--- src/rtl/lighthash_pkg.sv ---
// ----------------------------------------------------------------------------
// lighthash_pkg
//
// Shared definitions for the light_hash_des byte-serial hash core:
//   - IV                 : initial chaining value and digest whitening mask
//   - SBOX               : 4-bit substitution table used by the Feistel round
//   - state_e            : controller states (ABSORB, FINAL, DONE)
//   - N_ROUNDS           : finalization round count
//   - helper functions   : nibble substitution, 16-bit rotate, finalization key
//
// Configuration macro: LIGHTHASH_ROUNDS16_EN
//   defined   -> 16 finalization rounds
//   undefined -> 8 finalization rounds
// ----------------------------------------------------------------------------
package lighthash_pkg;

    localparam logic [31:0] IV = 32'h6745_2301;

    // Entry n is the substitution for nibble value n.
    localparam logic [3:0] SBOX [16] = '{
        4'd14, 4'd4,  4'd13, 4'd1,  4'd2,  4'd15, 4'd11, 4'd8,
        4'd3,  4'd10, 4'd6,  4'd12, 4'd5,  4'd9,  4'd0,  4'd7
    };

    typedef enum logic [1:0] {
        ABSORB = 2'd0,
        FINAL  = 2'd1,
        DONE   = 2'd2
    } state_e;

`ifdef LIGHTHASH_ROUNDS16_EN
    localparam int unsigned N_ROUNDS = 16;
`else
    localparam int unsigned N_ROUNDS = 8;
`endif

    // Round index that completes finalization; the index counter is 4 bits,
    // which covers both the 8- and 16-round builds.
    localparam logic [3:0] LAST_ROUND = 4'(N_ROUNDS - 1);

    // Substitute each of the four nibbles independently.
    function automatic logic [15:0] sbox16(input logic [15:0] x);
        logic [15:0] y;
        y = '0;
        for (int n = 0; n < 4; n++) begin
            y[4*n +: 4] = SBOX[x[4*n +: 4]];
        end
        return y;
    endfunction

    function automatic logic [15:0] rotl16_3(input logic [15:0] x);
        return {x[12:0], x[15:13]};
    endfunction

    // Key for finalization round i: message length folded with a round
    // dependent constant so that every round, and every length, differs.
    function automatic logic [15:0] final_key(input logic [15:0] len16,
                                              input logic [3:0]  rnd);
        return len16 ^ {4'hC, rnd, 4'h3, rnd};
    endfunction

endpackage

--- src/rtl/lighthash_round.sv ---
// ----------------------------------------------------------------------------
// lighthash_round
//
// One purely combinational DES-style 16-bit Feistel round.
//   s_in  [31:0] : state {L, R}
//   k     [15:0] : round key
//   s_out [31:0] : next state {R, L ^ f(R ^ k)}
// where f(x) = rotl16(sbox(x), 3).
// ----------------------------------------------------------------------------
module lighthash_round
    import lighthash_pkg::*;
(
    input  logic [31:0] s_in,
    input  logic [15:0] k,
    output logic [31:0] s_out
);

    logic [15:0] l_in;
    logic [15:0] r_in;
    logic [15:0] f;

    always_comb begin
        l_in  = s_in[31:16];
        r_in  = s_in[15:0];
        f     = rotl16_3(sbox16(r_in ^ k));
        s_out = {r_in, l_in ^ f};
    end

endmodule

--- src/rtl/light_hash_des.sv ---
// ----------------------------------------------------------------------------
// light_hash_des
//
// Byte-serial 32-bit hash core built on a 16-bit Feistel round. Each accepted
// byte is absorbed with two chained rounds in a single cycle; once
// input_length bytes have arrived the core runs N_ROUNDS finalization rounds
// (one per cycle), then presents digest = state ^ IV with hash_ready held high.
// A byte strobe while the digest is presented starts a new message.
//
// Ports:
//   clk           in   1   clock, rising edge
//   rst_n         in   1   asynchronous active-low reset
//   M_valid       in   1   byte strobe (accepted in ABSORB and DONE)
//   M             in   8   message byte
//   input_length  in  64   message length in bytes, stable for the message
//   hash_ready    out  1   digest valid (level)
//   digest        out 32   hash result, held until the next one completes
//
// Configuration macro: LIGHTHASH_ROUNDS16_EN (16 finalization rounds when
// defined, 8 otherwise; absorb is unaffected).
// ----------------------------------------------------------------------------
module light_hash_des
    import lighthash_pkg::*;
(
    input  logic        clk,
    input  logic        rst_n,
    input  logic        M_valid,
    input  logic [7:0]  M,
    input  logic [63:0] input_length,
    output logic        hash_ready,
    output logic [31:0] digest
);

    // ------------------------------------------------------------------
    // State registers
    // ------------------------------------------------------------------
    state_e      state_q,  state_d;
    logic [31:0] s_q,      s_d;
    logic [63:0] cnt_q,    cnt_d;
    logic [3:0]  rnd_q,    rnd_d;
    logic        ready_q,  ready_d;
    logic [31:0] digest_q, digest_d;

    // ------------------------------------------------------------------
    // Absorb / finalization datapath
    // ------------------------------------------------------------------
    logic        restart;     // byte arriving while a digest is presented
    logic [31:0] abs_base;    // state the absorbed byte is mixed into
    logic [7:0]  abs_cnt8;    // low byte of the count for this byte
    logic [63:0] cnt_next;    // count after this byte is accepted
    logic [15:0] k0;
    logic [15:0] k1;
    logic [15:0] k_fin;
    logic [31:0] s_mid;
    logic [31:0] s_abs;
    logic [31:0] s_fin;

    // A new message started from DONE is absorbed against IV with count 0,
    // so the first byte of every message sees the same starting point
    // regardless of what was hashed before.
    always_comb begin
        restart  = (state_q == DONE);
        abs_base = restart ? IV : s_q;
        abs_cnt8 = restart ? 8'h00 : cnt_q[7:0];
        cnt_next = restart ? 64'd1 : (cnt_q + 64'd1);
        k0       = {M, abs_cnt8};
        k1       = {abs_cnt8 ^ 8'hA5, M};
        k_fin    = final_key(input_length[15:0], rnd_q);
    end

    lighthash_round u_round_abs0 (
        .s_in  (abs_base),
        .k     (k0),
        .s_out (s_mid)
    );

    lighthash_round u_round_abs1 (
        .s_in  (s_mid),
        .k     (k1),
        .s_out (s_abs)
    );

    lighthash_round u_round_fin (
        .s_in  (s_q),
        .k     (k_fin),
        .s_out (s_fin)
    );

    // ------------------------------------------------------------------
    // Next-state logic
    // ------------------------------------------------------------------
    always_comb begin
        // NOTE: every signal written here gets a default first; a branch that
        // forgot one would otherwise infer a latch.
        state_d  = state_q;
        s_d      = s_q;
        cnt_d    = cnt_q;
        rnd_d    = rnd_q;
        ready_d  = ready_q;
        digest_d = digest_q;

        case (state_q)
            ABSORB: begin
                if (M_valid) begin
                    s_d   = s_abs;
                    cnt_d = cnt_next;
                    if (cnt_next == input_length) begin
                        state_d = FINAL;
                        rnd_d   = 4'd0;
                    end
                end else if ((cnt_q == 64'd0) && (input_length == 64'd0)) begin
                    // Empty message: nothing to absorb, finalize straight away.
                    state_d = FINAL;
                    rnd_d   = 4'd0;
                end
            end

            FINAL: begin
                // Bytes arriving here are dropped on purpose; there is no
                // backpressure to hold them off.
                s_d   = s_fin;
                rnd_d = rnd_q + 4'd1;
                if (rnd_q == LAST_ROUND) begin
                    digest_d = s_fin ^ IV;
                    ready_d  = 1'b1;
                    state_d  = DONE;
                end
            end

            DONE: begin
                if (M_valid) begin
                    s_d     = s_abs;
                    cnt_d   = cnt_next;
                    ready_d = 1'b0;
                    rnd_d   = 4'd0;
                    state_d = (input_length == 64'd1) ? FINAL : ABSORB;
                end
            end

            default: begin
                state_d = ABSORB;
            end
        endcase
    end

    // ------------------------------------------------------------------
    // Registers
    // ------------------------------------------------------------------
    always_ff @(posedge clk or negedge rst_n) begin
        if (!rst_n) begin
            state_q  <= ABSORB;
            s_q      <= IV;
            cnt_q    <= 64'd0;
            rnd_q    <= 4'd0;
            ready_q  <= 1'b0;
            digest_q <= 32'h0;
        end else begin
            // NOTE: non-blocking assignments so every flop samples values
            // from before the edge, independent of statement order.
            state_q  <= state_d;
            s_q      <= s_d;
            cnt_q    <= cnt_d;
            rnd_q    <= rnd_d;
            ready_q  <= ready_d;
            digest_q <= digest_d;
        end
    end

    assign hash_ready = ready_q;
    assign digest     = digest_q;

endmodule

--- config.mk ---
export PLATFORM = asap7
export DESIGN_NAME = light_hash_des
export DESIGN_NICKNAME = d
export VERILOG_FILES = /design/src/rtl/lighthash_pkg.sv /design/src/rtl/lighthash_round.sv /design/src/rtl/light_hash_des.sv
export SDC_FILE = /design/constraint.sdc
export NUM_CORES = 1
export LEC_CHECK = 0
export BUFFER_PORTS_ARGS = -buffer_cell BUFx2_ASAP7_75t_R
export CORE_UTILIZATION = 40
export CORNER = BC
export CTS_CLUSTER_DIAMETER = 15
export DETAILED_ROUTE_END_ITERATION = 10
export GPL_TIMING_DRIVEN = 0
export PLACE_DENSITY = 0.61
export SYNTH_ARGS = -nofsm -noshare
export SYNTH_HDL_FRONTEND = slang
export SYNTH_SLANG_ARGS = --single-unit
--- constraint.sdc ---
# times in ps, capacitances in fF
create_clock -name clk -period 332 [get_ports clk]
set_input_delay 16.6 -clock clk [delete_from_list [all_inputs] [get_ports clk]]
set_output_delay 16.6 -clock clk [all_outputs]
set_load 10 [all_outputs]
==> reports/metrics.yaml, run 1 <==
slew_violations: 0
std_cell_rows: 80
async_flop_share_pct: 100
core_area_um2: 469
initial_core_util_pct: 40.3
worstMarginPinSlew_ps: 97.1
antenna_cells: 0
fin_nets: 1880
vias: 16483
ys_types: 42
hold_path.class: "input pin to register"
critical_path.max_fanout: 6
die_width_um: 23.7
syn_inst: 1455
yosys_warnings: 1
drt_drc_violations_left: 0
setup_slack_ps: -90.0
post-route-util_pct: 48.2
finalSetupViolations: 20
ys.flop_type: "DFFASRHQNx1"
layout_commonest_cell: "BUFx2"
die_h_um: 23.7
rsz0062_at_grt: "yes"
h-tree-depth: 4
ios: 108
drive_above_1_share_pct: 41.0
cp-end-kind: "register"
wl_per_cell_um: 3.11
place_congestion: 0.618
cap_viol_max_count: 0
crit_required_ps: 386
synth_area_um2: 189
vias_per_cell: 8.33
grt_pass1_wl_um: 8650
syn_avg_cell_area_um2: 0.130
port_buffers: 106
worstSetupPathType: "register to register"
hold_viol: 0
whs_ps: 5.07
skew_ps: 5.51
period_needed_ps: 422
drt_first_iter_violations: 398
start_kind: "register"
finalCritPeriodShare_pct: 127
grt_pass1_vias: 14177
placedCellCount: 1858
areaGrowthSynthToFinish_pct: 19.5
relSlewSlack_pct: 69.7
ys_seq_elements: 135
gr-total-overflow: 0
fillers: 2444
clk_latency_ps: 62
outcome: "finished, violations left"
detail-route-antenna-nets: 0
crit_arrival_ps: 476
grt_max_degree: 43
violations: "setup timing"
wl_um: 6150
cts_sinks: 135
drt_first_pass_iters: 5
clkTransAtPathRegs_ps: 11
grt_usage_pct: 12.8
pre_cts_ws_ps: -94.3
cts.path.max_buffers: 2
numCtsBuffers: 17
dieArea_um2: 564
fmax_ghz: 2.37
mostFrequentLayoutCells: "BUFx2, DFFASRHQNx1, TIEHIx1, AO21x1, XNOR2x2"
fin_cells: 1978
cts-root-buf: "BUFx8"
ys_seq_area_share_pct: 27.1
dp_hpwl_um: 4630
cts_tree: "built"
final cells by class:
type,count,area [um^2],share of cell area [%]
Tap cell,160,4.67,2.06
Timing Repair Buffer,199,17.5,7.74
Clock inverter,9,0.758,0.335
Sequential cell,135,51.2,22.6
Buffer,94,8.30,3.67
Tie cell,135,5.90,2.61
Inverter,107,4.87,2.15
Multi-Input combinational cell,1116,127,56.0
Clock buffer,23,6.39,2.82
registers in the layout (all words and copies together), names as in the netlist:
name,flops
cnt_q,64
digest,32
s_q,32
rnd_q,4
state_q,2
hash_ready,1
through the flow:
stage	setup TNS, ps	cell area, um^2
3_3_place_gp	-1201	208
3_5_place_dp	-1267	209
5_1_grt	-660	226
6_report	-578	226
4_1_cts	-548	223
2_1_floorplan	-232	195
Yosys cell counts (5+ instances only):
cell	count	area, um^2
NAND2x1	79	6.91
NOR3x1	9	1.44
OR4x1	61	6.23
MAJx2	10	1.31
OAI21x1	44	5.13
OA21x2	66	6.74
AND3x1	54	4.72
OAI22x1	20	2.92
INVx1	107	4.68
AO32x1	15	1.75
BUFx6f	6	0.875
AND5x1	11	1.28
OA22x2	5	0.729
AO21x1	133	11.6
BUFx2	86	6.27
XOR2x2	65	10.4
OR2x2	37	3.24
AND4x1	25	2.55
AND2x2	58	5.07
BUFx3	6	0.525
AO221x1	36	5.25
DFFASRHQNx1	135	51.2
XNOR2x2	110	17.6
OR5x1	23	2.68
OA211x2	32	3.73
NAND3x1	6	0.962
AOI211x1	18	3.15
OR3x1	87	7.61
AOI21x1	31	3.62
NOR2x1	57	4.99
what timing repair did:
item,in CTS,in global routing
setup buffers,51,35
gates cloned,2,0
hold buffers,7,0
endpoints found under the setup margin,62,54
endpoints found under the hold margin,36,0
pin swaps,60,48
gates resized for setup,62,30
worst paths after layout:
kind | from | to | slack (ps) | cells past startpoint
max in group asynchronous | rst_n | s_q[16] | 236 | 7
hold reg to reg | hash_ready | hash_ready | 47 | 2
setup reg to reg | cnt_q[3] | rnd_q[3] | -90 | 14
hold / removal | input_length[0] | state_q[0] | 5 | 4
min in group asynchronous | rst_n | digest[24] | 8 | 6
setup / recovery | cnt_q[3] | rnd_q[3] | -90 | 14
worst max-delay path, stage by stage (launching register included):
cell	delay, ps
DFFASRHQNx1	42
BUFx6f	17
OR5x1	38
BUFx6f	18
OR3x2	33
OR3x2	34
BUFx6f	18
OA21x2	20
OA21x2	17
OR5x1	30
OR4x1	27
OR3x1	22
OR4x1	37
AO21x2	29
AO32x1	25
metal layers:
layer | global-route usage, % | share of wire (%) | wire (um) | vias up
M3 | 27.4 | 50 | 3100 | 1302
M4 | 3.95 | 13 | 776 | 127
M1 | - | - | - | 5789
M5 | 2.45 | 2.5 | 156 | 8
M7 | 0 | 0 | 0 | -
M6 | 0 | 0.098 | 6 | 0
M2 | 28.2 | 34 | 2110 | 9257
cell families (layout without fill, tap and decap cells):
group | count (synthesis) | in the layout | share of synthesized area [%]
AO/OA/AOI/OAI | 418 | 419 | 25.3
flip-flops | 135 | 135 | 27.1
adder cells (fa/ha/maj) | 10 | 10 | 0.694
XOR/XNOR | 178 | 179 | 15.1
AND/OR/NAND/NOR | 508 | 508 | 25.3
other | 1 | 135 | 0.0231
buffers and inverters | 205 | 432 | 6.53
Power of run 1 is left out: the tool's default activity adds up to more than one toggle a clock period on the data nets, which glitch-free logic cannot reach.
==> inputs of run 2 (changes only) <==
--- a/config.mk
+++ b/config.mk
@@ -12,6 +12,7 @@
 export DETAILED_ROUTE_END_ITERATION = 10
 export GPL_TIMING_DRIVEN = 0
 export PLACE_DENSITY = 0.61
+export RECOVER_POWER = 50
 export SYNTH_ARGS = -nofsm -noshare
 export SYNTH_HDL_FRONTEND = slang
 export SYNTH_SLANG_ARGS = --single-unit
==> run 2 against run 1 <==
- the flow still finishes with violations (setup timing)
- cell count did not move
- sequential cell count stayed put
- via count increased by 0.72%
- non-clock buffer count stayed put
- setup slack better by 1.7 ps
- core utilization down 0.16 points
- die area unchanged
- global-route usage is the same
- wire length is essentially flat
- sequential share of layout area grew 0.076 points
- critical path depth unchanged
==> reports/metrics.yaml, run 2 (synthesized netlist as in run 1, its figures left out) <==
outcome: "finished, violations left"
violations: "setup timing"
wl_m4_um: 770
grt_pass1_wl_um: 8650
fmax_ghz: 2.38
place_congestion: 0.618
die_width_um: 23.7
antenna_cells: 0
hold_viol: 0
initial_core_util_pct: 40.3
relSlewSlack_pct: 45.5
m2_length_um: 2110
drive_above_1_share_pct: 41.0
clkTransAtPathRegs_ps: 11
grt_pass1_vias: 14177
core_area_um2: 469
wl_m3_um: 3110
std_cell_rows: 80
clk_latency_ps: 62
mostFrequentLayoutCells: "BUFx2, DFFASRHQNx1, TIEHIx1, AO21x1, XNOR2x2"
areaGrowthSynthToFinish_pct: 19.1
largest-register: "cnt_q"
period_needed_ps: 420
cts_sinks: 135
finalCritPeriodShare_pct: 127
crit_required_ps: 387
fin_nets: 1880
crit_path_max_incr_delay_ps: 42
port_buffers: 106
tns_ps: -576
layout_commonest_cell: "BUFx2"
wl_um: 6160
crit_slowest_cell: "DFFASRHQNx1"
cp-end-kind: "register"
grt_max_degree: 43
worstPathCellList: "BUFx6f, OR5x1, BUFx6f, OR3x2, OR3x2, BUFx6f, OA21x2, OA21x2, OR5x1, OR4x1, OR3x1, OR4x1, AO21x2, AO32x1"
drt_drc_violations_left: 0
drt_first_pass_iters: 4
h-tree-depth: 4
grt_usage_pct: 12.8
vias_per_cell: 8.39
gr-total-overflow: 0
cts-root-buf: "BUFx8"
cts_tree: "built"
wl_per_cell_um: 3.11
skew_ps: 5.29
dp_hpwl_um: 4630
finalSetupViolations: 20
die_h_um: 23.7
dieArea_um2: 564
critical_path.max_fanout: 6
post-route-util_pct: 48.1
numCtsBuffers: 17
worstMarginPinSlew_ps: 174
cap_viol_max_count: 0
vias: 16601
top_layer_used: "M6"
cts.path.max_buffers: 2
worst-path-buf-inv: 3
drt_first_iter_violations: 395
crit_arrival_ps: 475
setup_slack_ps: -88.2
worstSetupPathType: "register to register"
start_kind: "register"
largest_reg_flops: 64
worst_path_most_repeated_cell: "BUFx6f"
slew_violations: 0
hold_path.class: "input pin to register"
ios: 108
fillers: 2451
rsz0062_at_grt: "yes"
crit_family: "simple AND/OR/NAND/NOR gates"
detail-route-antenna-nets: 0
-- run 2: cell types whose count changed in the layout (fill, tap and decap cells not counted) --
cell and change:
BUFx2 +4, BUFx16f -3, BUFx3 -1
-- run 2: worst register-to-register path: stages, from the launching register on --
cell	delay, ps
DFFASRHQNx1	42
BUFx6f	17
OR5x1	38
BUFx6f	19
OR3x2	33
OR3x2	37
BUFx6f	18
OA21x2	21
OA21x2	18
OR5x1	30
OR4x1	28
OR3x1	22
OR4x1	36
AO21x2	30
AO32x1	25
-- run 2: final timing paths --
check,cells after the start,to,slack (ps),startpoint
min reg2reg,2,hash_ready,46,hash_ready
min,4,state_q[0],5,input_length[0]
min in group asynchronous,5,digest[26],12,rst_n
max,14,rnd_q[3],-88,cnt_q[3]
max in group asynchronous,7,s_q[16],149,rst_n
max reg2reg,14,rnd_q[3],-88,cnt_q[3]
-- run 2: cell type report --
class,count,area [um^2],share of cell area (%)
Inverter,107,4.87,2.16
Tie cell,135,5.90,2.62
Buffer,94,8.30,3.68
Sequential cell,135,51.2,22.7
Tap cell,160,4.67,2.07
Clock buffer,23,6.39,2.83
Multi-Input combinational cell,1116,127,56.2
Timing Repair Buffer,199,16.7,7.43
Clock inverter,9,0.758,0.336
-- run 2: timing repair --
item	CTS	global route
resized for setup	62	30
pin swaps	60	48
setup buffers	51	35
endpoints found under the setup margin	62	54
hold endpoints to repair	36	0
gates cloned	2	0
hold buffers	7	0
-- run 2: through the flow --
step | area, um^2 | setup slack (ps) | std cells | hold WS, ps
finish | 225 | -88.2 | 1978 | 5.09
global route | 225 | -89.6 | 1978 | 3.61
CTS | 223 | -80.7 | 1947 | 1.67
detailed placement | 209 | -94.3 | 1858 | 24.7
global placement | 208 | -95.0 | 1855 | 44.8
floorplan | 195 | -51.0 | 1589 | -9.19
-- run 2: per-layer routing --
metal | global-route usage, % | vias up
M7 | 0 | -
M6 | 0 | 0
M5 | 2.45 | 2
M4 | 3.95 | 143
M3 | 27.4 | 1342
M2 | 28.2 | 9325
M1 | - | 5789
Power of run 2 is left out for the same reason.
==> inputs of run 3 (changes only) <==
--- a/config.mk
+++ b/config.mk
@@ -5,13 +5,14 @@
 export SDC_FILE = /design/constraint.sdc
 export NUM_CORES = 1
 export LEC_CHECK = 0
-export BUFFER_PORTS_ARGS = -buffer_cell BUFx2_ASAP7_75t_R
 export CORE_UTILIZATION = 40
 export CORNER = BC
 export CTS_CLUSTER_DIAMETER = 15
 export DETAILED_ROUTE_END_ITERATION = 10
+export DONT_BUFFER_PORTS = 1
 export GPL_TIMING_DRIVEN = 0
-export PLACE_DENSITY = 0.61
+export MAX_ROUTING_LAYER = M5
+export PLACE_DENSITY = 0.59
 export RECOVER_POWER = 50
 export SYNTH_ARGS = -nofsm -noshare
 export SYNTH_HDL_FRONTEND = slang
==> run 3 against run 2 <==
- clock skew is 0.13 ps higher
- critical path type unchanged
- highest routed layer is now M5
- count of clock-buffer cells in the layout stayed put
- cell count is 5.0% lower
- non-clock buffer count is 100 lower
- setup slack better by 1.5 ps
- sequential share of layout area is 0.78 points higher
- the flow finishes with violations (capacitance limit, slew limit, setup timing)
==> reports/metrics.yaml, run 3 (synthesized netlist as in run 1, its figures left out) <==
crit_slowest_cell: "DFFASRHQNx1"
clkTransAtPathRegs_ps: 10
numCtsBuffers: 17
place_congestion: 0.720
r2r_start: "cnt_q[3]"
die_h_um: 23.7
cts_tree: "built"
areaGrowthSynthToFinish_pct: 15.2
skew_ps: 5.42
fin_nets: 1781
crit_path_max_incr_delay_ps: 48
wl_um: 6220
mostFrequentLayoutCells: "DFFASRHQNx1, TIEHIx1, AO21x1, XNOR2x2, INVx1"
start_kind: "register"
cap_viol_max_count: 1
slew_violations: 94
largest_reg_flops: 64
worstPathCellList: "OR5x1, BUFx6f, OR3x2, OR3x2, BUFx6f, OA21x2, OR3x1, AO32x1, OR5x1, OR3x1, OR4x1, AO21x2, AO32x1"
die_width_um: 23.7
crit_path_end: "rnd_q[3]"
crit_required_ps: 387
grt_pass1_wl_um: 8670
drt_first_iter_violations: 487
gr-total-overflow: 0
std_cell_rows: 80
rr_worst_depth: 13
critical_path.max_fanout: 6
outcome: "finished, violations left"
initial_core_util_pct: 40.3
reg2reg_to: "rnd_q[3]"
finalSetupViolations: 21
cts-root-buf: "BUFx8"
drive_above_1_share_pct: 37.5
dp_hpwl_um: 4580
cp-end-kind: "register"
min_path_cells: 4
grt_pass1_vias: 13507
relSlewSlack_pct: -26.3
whs_ps: 6.15
period_needed_ps: 419
wl_per_cell_um: 3.31
drt_drc_violations_left: 0
core_area_um2: 469
hold_viol: 0
antenna_cells: 0
min-delay-start: "M[3]"
grt_max_degree: 94
hold_path.class: "input pin to register"
final_area_um2: 218
cts.path.max_buffers: 2
clk_latency_ps: 62
worstMarginPinSlew_ps: 404
crit_start: "cnt_q[3]"
vias: 16184
crit_arrival_ps: 473
rsz0062_at_grt: "yes"
placed_area_um2: 200
port_buffers: 0
fmax_ghz: 2.39
setup_slack_ps: -86.8
h-tree-depth: 4
vias_per_cell: 8.61
cts_sinks: 135
rrSetupSlack_ps: -87
dieArea_um2: 564
largest-register: "cnt_q"
grt_usage_pct: 16.9
detail-route-antenna-nets: 0
ios: 108
finalCritPeriodShare_pct: 126
worstSetupPathType: "register to register"
drt_first_pass_iters: 4
violations: "capacitance limit, slew limit, setup timing"
==> run 3: how the worst min path moves through the flow <==
stage                             to  slack (ps)
final                         s_q[5]           6
after CTS                    s_q[10]           2
after detailed placement  digest[24]           8
after floorplan               s_q[0]          -9
after global placement    digest[14]           8
after global routing          s_q[6]           4
==> run 3: critical path, delay by kind of cell, from the launching register on <==
kind / cells / cell delay [ps]
flops: 1 / 48
buf+inv: 2 / 36
simple gates: 7 / 222
compound gates: 4 / 96
==> run 3: metrics by stage <==
step / setup slack, ps / util (%) / instances / TNS [ps]
global placement: -98.0 / 42.6 / 1749 / -1181
floorplan: -51.0 / - / 1589 / -232
finish: -86.8 / 46.5 / 1879 / -562
global route: -85.9 / 46.5 / 1879 / -624
detailed placement: -98.1 / 42.6 / 1749 / -1219
CTS: -81.8 / 45.6 / 1839 / -536
==> run 3: metal layers <==
layer / wire (um) / track usage (%) / vias up / share of wire, %
M7: 0 / - / - / 0
M6: 0 / - / 0 / 0
M5: 126 / 2.08 / 0 / 2.0
M4: 886 / 5.09 / 135 / 14
M3: 3130 / 27.6 / 1333 / 50
M2: 2080 / 28.2 / 9125 / 33
M1: - / - / 5591 / -
==> run 3: area by class of cell <==
cell class | instances | area [um^2]
clock inverter | 9 | 0.758
clock buffer | 23 | 6.31
timing repair buffer | 103 | 9.70
tie | 135 | 5.90
multi-input combinational | 1117 | 127
fill | 2402 | 251
sequential | 135 | 51.2
tap | 160 | 4.67
buffer | 90 | 7.77
inverter | 107 | 4.86
==> run 3: what timing repair did <==
action / 4_1_cts / 5_1_grt
hold buffers: 9 / 0
setup endpoints to repair: 63 / 54
setup buffers: 50 / 47
endpoints found under the hold margin: 137 / 0
gates cloned: 2 / 1
pin swaps: 54 / 70
Power of run 3 is left out for the same reason.
